**src/rtl/rx_display_buffer_pkg.sv**
```systemverilog
// Shared constants and types for the received-byte display buffer.
package rx_display_buffer_pkg;

  localparam int unsigned DEPTH_DEFAULT = 8;
  localparam int unsigned NIB_W         = 4;

  // Pointer width for a given power-of-two history depth (at least 1 bit).
  function automatic int unsigned ptr_width(input int unsigned depth);
    return (depth <= 1) ? 1 : $clog2(depth);
  endfunction

  localparam int unsigned PTR_W_DEFAULT = ptr_width(DEPTH_DEFAULT);

  // Everything the display controller sees, registered as one word.
  typedef struct packed {
    logic [NIB_W-1:0] d_hi;
    logic [NIB_W-1:0] d_lo;
    logic [NIB_W-1:0] sel_hi;
    logic [NIB_W-1:0] sel_lo;
  } disp_t;

endpackage

```
**src/rtl/rx_display_buffer_rise.sv**
```systemverilog
// Rising-edge detector for a debounced button level.
// A level already high when reset releases is ignored until it has been seen low.
module rise_edge_detect (
  input  logic clk,
  input  logic reset,
  input  logic level,
  output logic pulse
);

  logic prev_q, prev_d;
  logic armed_q, armed_d;

  // Pulse on a 0->1 transition once the detector has observed the input low.
  always_comb begin
    prev_d  = level;
    armed_d = armed_q | ~level;
    pulse   = level & ~prev_q & armed_q;
  end

  // Previous-level and arming history registers.
  always_ff @(posedge clk or posedge reset) begin
    if (reset) begin
      prev_q  <= 1'b0;
      armed_q <= 1'b0;
    end else begin
      prev_q  <= prev_d;
      armed_q <= armed_d;
    end
  end

endmodule

```
**src/rtl/rx_display_buffer.sv**
```systemverilog
// Keeps the last DEPTH received bytes and lets the buttons browse through them.
// Outputs are registered from next-state values, so an input sampled on an edge
// is visible on the outputs right after that same edge.
module rx_display_buffer
  import rx_display_buffer_pkg::*;
#(
  parameter int unsigned DEPTH = DEPTH_DEFAULT
) (
  input  logic             clk_50Mhz,
  input  logic             reset,
  input  logic             rx_rdy,
  input  logic [7:0]       rx_data,
  input  logic             btn_up,
  input  logic             btn_dn,
  output logic [NIB_W-1:0] d_hi,
  output logic [NIB_W-1:0] d_lo,
  output logic [NIB_W-1:0] bytesel_hi,
  output logic [NIB_W-1:0] bytesel_lo
);

  localparam int unsigned PTR_W  = ptr_width(DEPTH);
  localparam logic [3:0]  DEPTH4 = 4'(DEPTH);

  logic [7:0]       mem_q [DEPTH];
  logic [PTR_W-1:0] wr_ptr_q, wr_ptr_d;
  logic [3:0]       count_q, count_d;
  logic [3:0]       offset_q, offset_d;
  disp_t            disp_q, disp_d;

  logic             up_evt, dn_evt;
  logic [3:0]       lim;
  logic [PTR_W-1:0] rd_idx;
  logic [7:0]       view;

  rise_edge_detect u_up (
    .clk   (clk_50Mhz),
    .reset (reset),
    .level (btn_up),
    .pulse (up_evt)
  );

  rise_edge_detect u_dn (
    .clk   (clk_50Mhz),
    .reset (reset),
    .level (btn_dn),
    .pulse (dn_evt)
  );

  // Next pointer/count/offset: write adjustment first, then buttons, then clamp.
  // The viewed byte bypasses the memory when the slot being written is on view.
  always_comb begin
    wr_ptr_d = wr_ptr_q;
    count_d  = count_q;
    offset_d = offset_q;
    if (rx_rdy) begin
      wr_ptr_d = wr_ptr_q + PTR_W'(1);
      if (count_q < DEPTH4) count_d = count_q + 4'd1;
      if (offset_q != 4'd0 && offset_q < DEPTH4 - 4'd1) offset_d = offset_q + 4'd1;
    end
    lim = (count_d == 4'd0) ? 4'd0 : count_d - 4'd1;
    if (up_evt && !dn_evt && offset_d < lim)
      offset_d = offset_d + 4'd1;
    else if (dn_evt && !up_evt && offset_d != 4'd0)
      offset_d = offset_d - 4'd1;
    if (offset_d > lim) offset_d = lim;

    rd_idx = wr_ptr_d - PTR_W'(1) - offset_d[PTR_W-1:0];
    if (count_d == 4'd0)
      view = 8'h00;
    else if (rx_rdy && offset_d == 4'd0)
      view = rx_data;
    else
      view = mem_q[rd_idx];

    disp_d.d_hi   = view[7:4];
    disp_d.d_lo   = view[3:0];
    disp_d.sel_hi = count_d;
    disp_d.sel_lo = offset_d;
  end

  // Control state and registered display outputs.
  always_ff @(posedge clk_50Mhz or posedge reset) begin
    if (reset) begin
      wr_ptr_q <= '0;
      count_q  <= '0;
      offset_q <= '0;
      disp_q   <= '0;
    end else begin
      wr_ptr_q <= wr_ptr_d;
      count_q  <= count_d;
      offset_q <= offset_d;
      disp_q   <= disp_d;
    end
  end

  // History storage; not reset because a zero count masks stale contents.
  always_ff @(posedge clk_50Mhz) begin
    if (rx_rdy && !reset) mem_q[wr_ptr_q] <= rx_data;
  end

  assign d_hi       = disp_q.d_hi;
  assign d_lo       = disp_q.d_lo;
  assign bytesel_hi = disp_q.sel_hi;
  assign bytesel_lo = disp_q.sel_lo;

endmodule

```
**config.mk**
```make
export PLATFORM = ihp-sg13g2
export DESIGN_NAME = rx_display_buffer
export DESIGN_NICKNAME = d
export VERILOG_FILES = /design/src/rtl/rx_display_buffer_pkg.sv /design/src/rtl/rx_display_buffer_rise.sv /design/src/rtl/rx_display_buffer.sv
export SDC_FILE = /design/constraint.sdc
export NUM_CORES = 1
export LEC_CHECK = 0
export BUFFER_PORTS_ARGS = -buffer_cell sg13g2_buf_2
export CAP_MARGIN = 15
export CORE_MARGIN = 20
export CORE_UTILIZATION = 60
export CTS_CLUSTER_SIZE = 7
export DETAILED_ROUTE_END_ITERATION = 10
export GPL_ROUTABILITY_DRIVEN = 0
export GPL_TIMING_DRIVEN = 0
export PLACE_DENSITY = 0.9
export SETUP_SLACK_MARGIN = 0.2
export SLEW_MARGIN = 10
export SYNTH_ARGS = -nofsm -noshare
export SYNTH_HDL_FRONTEND = slang
export SYNTH_SLANG_ARGS = --single-unit
```
**constraint.sdc**
```tcl
create_clock -name clk_50Mhz -period 8.1 [get_ports clk_50Mhz]
set_clock_uncertainty 0.1 [all_clocks]
set_input_delay 1.62 -clock clk_50Mhz [delete_from_list [all_inputs] [get_ports clk_50Mhz]]
set_output_delay 1.62 -clock clk_50Mhz [all_outputs]
set_load 0.02 [all_outputs]
```
==> results of run 1 <==
[final timing paths]
kind,start,to,cells after the start,slack (ps)
setup / recovery,rx_rdy,d_hi[1],18,3300
hold reg to reg,u_dn.armed_q,u_dn.armed_q,1,190
min in group asynchronous,reset,d_lo[3],3,1680
max in group asynchronous,reset,bytesel_lo[2],6,5530
setup reg to reg,bytesel_lo[0],d_hi[1],18,4370
hold / removal,u_dn.armed_q,u_dn.armed_q,1,190
[area by class of cell]
type                       instances  area, um^2  share of cell area [%]
buffer                            51         446                    3.92
clock inverter                     9        49.0                   0.431
inverter                          18        99.8                   0.877
timing repair buffer              52         414                    3.64
sequential                        87        4260                    37.5
clock buffer                      17         392                    3.44
tie                               64         464                    4.08
multi-input combinational        404        5250                    46.1
[cell usage after synthesis (all sizes together), types with 10 or more instances]
library cell,n
a21oi,39
a221oi,15
a22oi,20
and2,28
buf,51
dfrbpq,87
inv,18
mux2,90
mux4,16
nand2,23
nand2b,10
nand3,55
nor2,20
o21ai,15
or3,11
xnor2,10
[kinds of logic (layout without fill, tap and decap cells)]
group / Yosys count / after routing / share of synthesized area (%)
and+or+nand+nor: 193 / 193 / 18.2
muxes: 106 / 106 / 22.3
AOI/OAI and AO/OA: 94 / 94 / 10.0
DFF: 87 / 87 / 42.4
buffers and inverters: 69 / 147 / 5.43
xor gates and xnor gates: 11 / 11 / 1.59
other: 1 / 64 / 0.0721
[registers in the layout (all words and copies together), names as in the netlist]
signal / count
u_dn.armed_q: 1
mem_q: 64
bytesel_lo: 4
u_up.armed_q: 1
bytesel_hi: 4
wr_ptr_q: 3
u_dn.prev_q: 1
u_up.prev_q: 1
d_lo: 4
d_hi: 4
[placed cells by master, fill, tap and decap left out, types with 2 or more instances in the layout]
cell type	n
and4_1	9
nand2_1	21
o21ai_1	15
buf_1	69
nand3_1	55
dfrbpq_1	87
a21o_1	5
buf_8	18
a22oi_1	20
or2_1	2
buf_4	5
a221oi_1	15
mux2_1	89
tiehi	64
or3_1	11
inv_1	26
mux4_1	16
nand3b_1	7
nor3_1	7
nand4_1	8
buf_2	28
nor2_1	20
a21oi_2	4
xnor2_1	10
nand2_2	2
and2_1	28
nor2b_1	7
a21oi_1	35
and3_1	2
nand2b_1	10
[power by group]
part | total [W] | internal, W | switching (W)
combinational | 0.00129 | 0.000634 | 0.000660
clock | 0.000265 | 0.000152 | 0.000112
sequential | 0.000956 | 0.000850 | 0.000106
total | 0.00252 | 0.00164 | 0.000878
[layer usage]
metal,routed length (um),up-vias
Metal5,90,-
Metal4,1980,8
Metal3,8740,370
Metal2,10700,2323
Metal1,-,2355
[per-stage QoR]
step           hold WS [ps]  total power, W
3_3_place_gp            174         0.00211
6_report                195         0.00252
3_5_place_dp            185         0.00222
5_1_grt                 219         0.00263
4_1_cts                 196         0.00249
2_1_floorplan           162         0.00187
[critical path, delay by kind of cell]
| family | cells | cell delay [ps] |
|---|---|---|
| compound gates | 3 | 560 |
| buf+inv | 7 | 1290 |
| mux | 2 | 510 |
| xor+xnor | 1 | 260 |
| simple gates | 5 | 680 |
==> flow_summary.ini, run 1 <==
[status]
status = finished with violations
violations = max-fanout violations

[drt]
drtIter0Drc = 402
post_drt_wl_per_cell_um = 30.6
routed-via-count = 5056
ant_nets = 0
wl_um = 21500
drtPass1Iterations = 4
remaining_drc_errors = 0
via_per_inst = 7.20

[global_routing]
grt_util_metal4_pct = 0.931
grt_util_metal2_pct = 27.5
grt_max_degree = 17
grt_pass1_wl_um = 33400
grt_pass1_vias = 4804
grt-ovfl-total = 0
antenna_found_initial = 0
track_usage_pct = 10.2
globalRoutemetal3Util_pct = 14.2
grt.busiest_layer = Metal2

[floorplan]
row_count = 33
pin_count = 29
initial_core_util_pct = 62.5
die_w_um = 170
die_h_um = 170
die_area_um2 = 28700
coreArea_um2 = 16100
n_tap_cell = 0

[clock_tree]
htreeDepth = 4
cts_sinks = 87
cts_tree = done
ctsLongestPathBuffers = 2
ctsResizeCount = 0
clk_pin_slew_ps = 40
insertion_delay_ps = 330
cts_made_buffers = 17
cts-root-buf = buf_4
cts_setup_buffers = 0
hold_buffers = 0

[logic_synthesis]
yosysTopAreaCell = dfrbpq_1
synthDominantCellAreaShare_pct = 42.4
synthesis.area_um2 = 10100
yosys_warnings = 1
synthTopCellsByArea = dfrbpq_1, mux2_1, mux4_1, nand3_1, a21oi_1
synth-main-ff-cell = dfrbpq_1
yosysUniqueCellTypes = 37
synth_seq_cells = 87
syn_area_per_cell_um2 = 17.9
yosysSeqAreaShare_pct = 42.4
syn_inst = 561

[sta]
rsz0062_at_grt = false
drv_slew = 0
max_freq_ghz = 0.208
hold_viol_final = 0
final.period_utilization_pct = 59.2
setup_viol = 0
fin_crit_ps = 4800
drv_fanout = 1
tns_ps = 0
worst_slack_ps = 3300
worstMarginPinSlew_ps = 427
slew_headroom_pct = 83.0

[setup_path]
cp_slowest_cell = buf_1
start_kind = primary input
crit_path_frequent_cell = buf_1
worstPathCellList = buf_2 -> nand3b_1 -> mux2_1 -> buf_1 -> buf_1 -> and2_1 -> and2_1 -> nor3_1 -> a221oi_1 -> xnor2_1 -> buf_2 -> buf_1 -> buf_4 -> buf_1 -> mux4_1 -> a221oi_1 -> a21oi_1 -> or3_1
critPathKind = in -> reg
cp_max_fo = 8
critPathMaxStageDelay_ps = 360
endpoint_kind = flop
cp_data_arrival_time_ps = 4910
critical_path_required_ps = 8210

[power]
p_leak_nw = 373
powerDensity_nw_per_um2 = 221
ir_worst_vdd_uv = 6240

[place]
pre_cts_ws_ps = 3080
dpl_cell_area_um2 = 10900
place_inst = 676
port_buffers = 20
dp_hpwl_um = 16200

[final_layout]
area_growth_pct = 13.0
drive_gt1_share_pct = 8.69
design_area_um2 = 11400
antenna_cells = 0
final_nets = 708
fill_cells = 702
instances_no_fill = 702
final_util_pct = 70.6

[worst_hold_path]
hold_class = reg -> reg

[flow_run]
maxCapViolations = 0
No activity file was read; power rests on OpenSTA's default activity.
==> inputs of run 2 (changes only) <==
- ABC_AREA: unset -> 1
- CORE_UTILIZATION: 60 -> 55
- PLACE_DENSITY: 0.9 -> 0.89
- clock period: 8.1 -> 4 ns (I/O delays scaled with it)
==> run 2 against run 1 <==
The run still ends with max-fanout violations unresolved. Die area down 6.1%. Synthesized cell count rose by 3.7%. Worst setup slack got worse by 2900 ps. Area after synthesis down 16%. Via count shrank 14%. Cell count increased by 4.3%. Wire length shrank 21%. Critical path depth up 13. Register-to-register slack worse by 3700 ps. First-iteration DRC count shrank 34%. Non-clock buffer count is 21 lower. Worst hold slack got worse by 5.9 ps. Critical path type unchanged. Critical endpoint unchanged.
==> flow_summary.ini, run 2 <==
[sta]
max_freq_ghz = 0.281
holdWs_ps = 189
drv_slew = 0
fin_crit_ps = 3560
final.period_utilization_pct = 89.1
drv_fanout = 1
worstMarginPinSlew_ps = 392
rsz0062_at_grt = false
slew_headroom_pct = 84.4
setup_viol = 0
tns_ps = 0
hold_viol_final = 0

[setup_path]
cp_max_fo = 8
endpoint_kind = flop
path_delay_family = simple AND/OR/NAND/NOR gates
critPathKind = in -> reg
critPathMaxStageDelay_ps = 200
worst_r2r_path_depth = 30
critical_path_required_ps = 4120
cp_data_arrival_time_ps = 3690
start_kind = primary input
crit_path_frequent_cell = nand3_1
critPathBufInv = 7
cp_slowest_cell = buf_1
cp_num_cells = 31

[final_layout]
final_nets = 738
final_cell_mix = nand2_1, dfrbpq_1, o21ai_1
largest_reg_flops = 64
design_area_um2 = 9880
antenna_cells = 0
area_growth_pct = 16.4
seq_area_um2 = 4260
drive_gt1_share_pct = 13.3
instances_no_fill = 732
fill_cells = 726
multi_input_area_um2 = 3800
top_register = mem_q
layout_commonest_cell = nand2_1

[logic_synthesis]
synthesis.area_um2 = 8490
syn_inst = 582
synth_most_common_cell = nand2_1
yosysSeqAreaShare_pct = 50.2
yosysUniqueCellTypes = 26
yosysTopAreaCell = dfrbpq_1
syn_area_per_cell_um2 = 14.6
synth_comb_area_leader = simple AND/OR/NAND/NOR gates
synthTopCellsByArea = dfrbpq_1, nand2_1, o21ai_1, nand3_1, nor2b_1
synth-simple-area-share_pct = 32.7
synth_xor_area_share_pct = 1.20
synthDominantCellAreaShare_pct = 50.2
synth_seq_cells = 87
synthMuxAreaShare_pct = 0
yosys_warnings = 1
synth_compound_area_share_pct = 10.9
synthTopCellsByCount = nand2_1, dfrbpq_1, o21ai_1
synth-main-ff-cell = dfrbpq_1

[place]
place_inst = 704
dp_hpwl_um = 13100
dpl_cell_area_um2 = 9430
port_buffers = 27

[clock_tree]
cts_sinks = 87
ctsResizeCount = 0
cts_tree = done
clk_pin_slew_ps = 30
ctsLongestPathBuffers = 2
htreeDepth = 4
hold_buffers = 0
insertion_delay_ps = 340
cts_made_buffers = 17
cts-root-buf = buf_4
cts_setup_buffers = 0

[global_routing]
track_usage_pct = 8.68
grt_pass1_vias = 4176
antenna_found_initial = 0
grt_util_metal4_pct = 0.393
globalRoutemetal3Util_pct = 12.6
grt_util_metal2_pct = 22.5
grt.busiest_layer = Metal2
grt_pass1_wl_um = 26100
grt_max_degree = 17
grt-ovfl-total = 0

[worst_hold_path]
hold_class = reg -> reg
min_path_cells = 2

[floorplan]
die_area_um2 = 27000
row_count = 32
die_w_um = 164
die_h_um = 164
coreArea_um2 = 15000
initial_core_util_pct = 56.7
pin_count = 29
n_tap_cell = 0

[status]
status = finished with violations
violations = max-fanout violations

[drt]
via_per_inst = 5.93
drtIter0Drc = 267
routed-via-count = 4341
remaining_drc_errors = 0
ant_nets = 0
post_drt_wl_per_cell_um = 23.2
drtPass1Iterations = 5
wl_um = 17000

[flow_run]
maxCapViolations = 0
-- run 2: cell types whose count changed after synthesis, moves of 21 or more --
| cell | before | now |
|---|---|---|
| and2_1 | 28 | 1 |
| buf_1 | 37 | 14 |
| inv_1 | 17 | 38 |
| mux2_1 | 89 | 0 |
| nand2_1 | 21 | 128 |
| nor2b_1 | 7 | 51 |
| o21ai_1 | 15 | 70 |
-- run 2: area by class of cell --
type / count / share of cell area [%]
sequential: 87 / 43.1
clock inverter: 9 / 0.496
inverter: 40 / 2.24
clock buffer: 17 / 3.97
buffer: 21 / 2.02
timing repair buffer: 61 / 4.98
tie: 64 / 4.70
multi-input combinational: 433 / 38.5
-- run 2: stage by stage --
step	utilization, %	setup WS [ps]
2_1_floorplan	-	938
6_report	66.0	437
4_1_cts	65.9	486
3_5_place_dp	62.9	170
3_3_place_gp	61.4	552
5_1_grt	66.0	188
-- run 2: layer usage --
metal / vias to the layer above / wire length, um
Metal5: - / 300
Metal2: 1932 / 8650
Metal1: 2187 / -
Metal3: 204 / 6950
Metal4: 18 / 1090
-- run 2: cells by family after synthesis --
family,Yosys count
XOR/XNOR,7
AO/OA/AOI/OAI,101
buffers and inverters,61
flip-flops,87
other,1
AND/OR/NAND/NOR,325
-- run 2: worst register-to-register path, delay by kind of cell, from the launching register on --
family          cells  stage delay (ps)
buf+inv             7             1010
simple gates       21             1680
compound gates      2              190
flops               1              220
-- run 2: final timing paths --
kind	endpoint	slack, ps	start
min in group asynchronous	bytesel_lo[3]	770	reset
setup / recovery	d_hi[1]	440	rx_rdy
max in group asynchronous	wr_ptr_q[0]	2720	reset
hold / removal	mem_q[6][1]	190	mem_q[6][1]
setup reg to reg	d_hi[1]	690	bytesel_hi[1]
hold reg to reg	mem_q[6][1]	190	mem_q[6][1]
Power of run 2 is not shown: default switching activity piles up to over one toggle a cycle in this logic, so the estimate is an artifact.
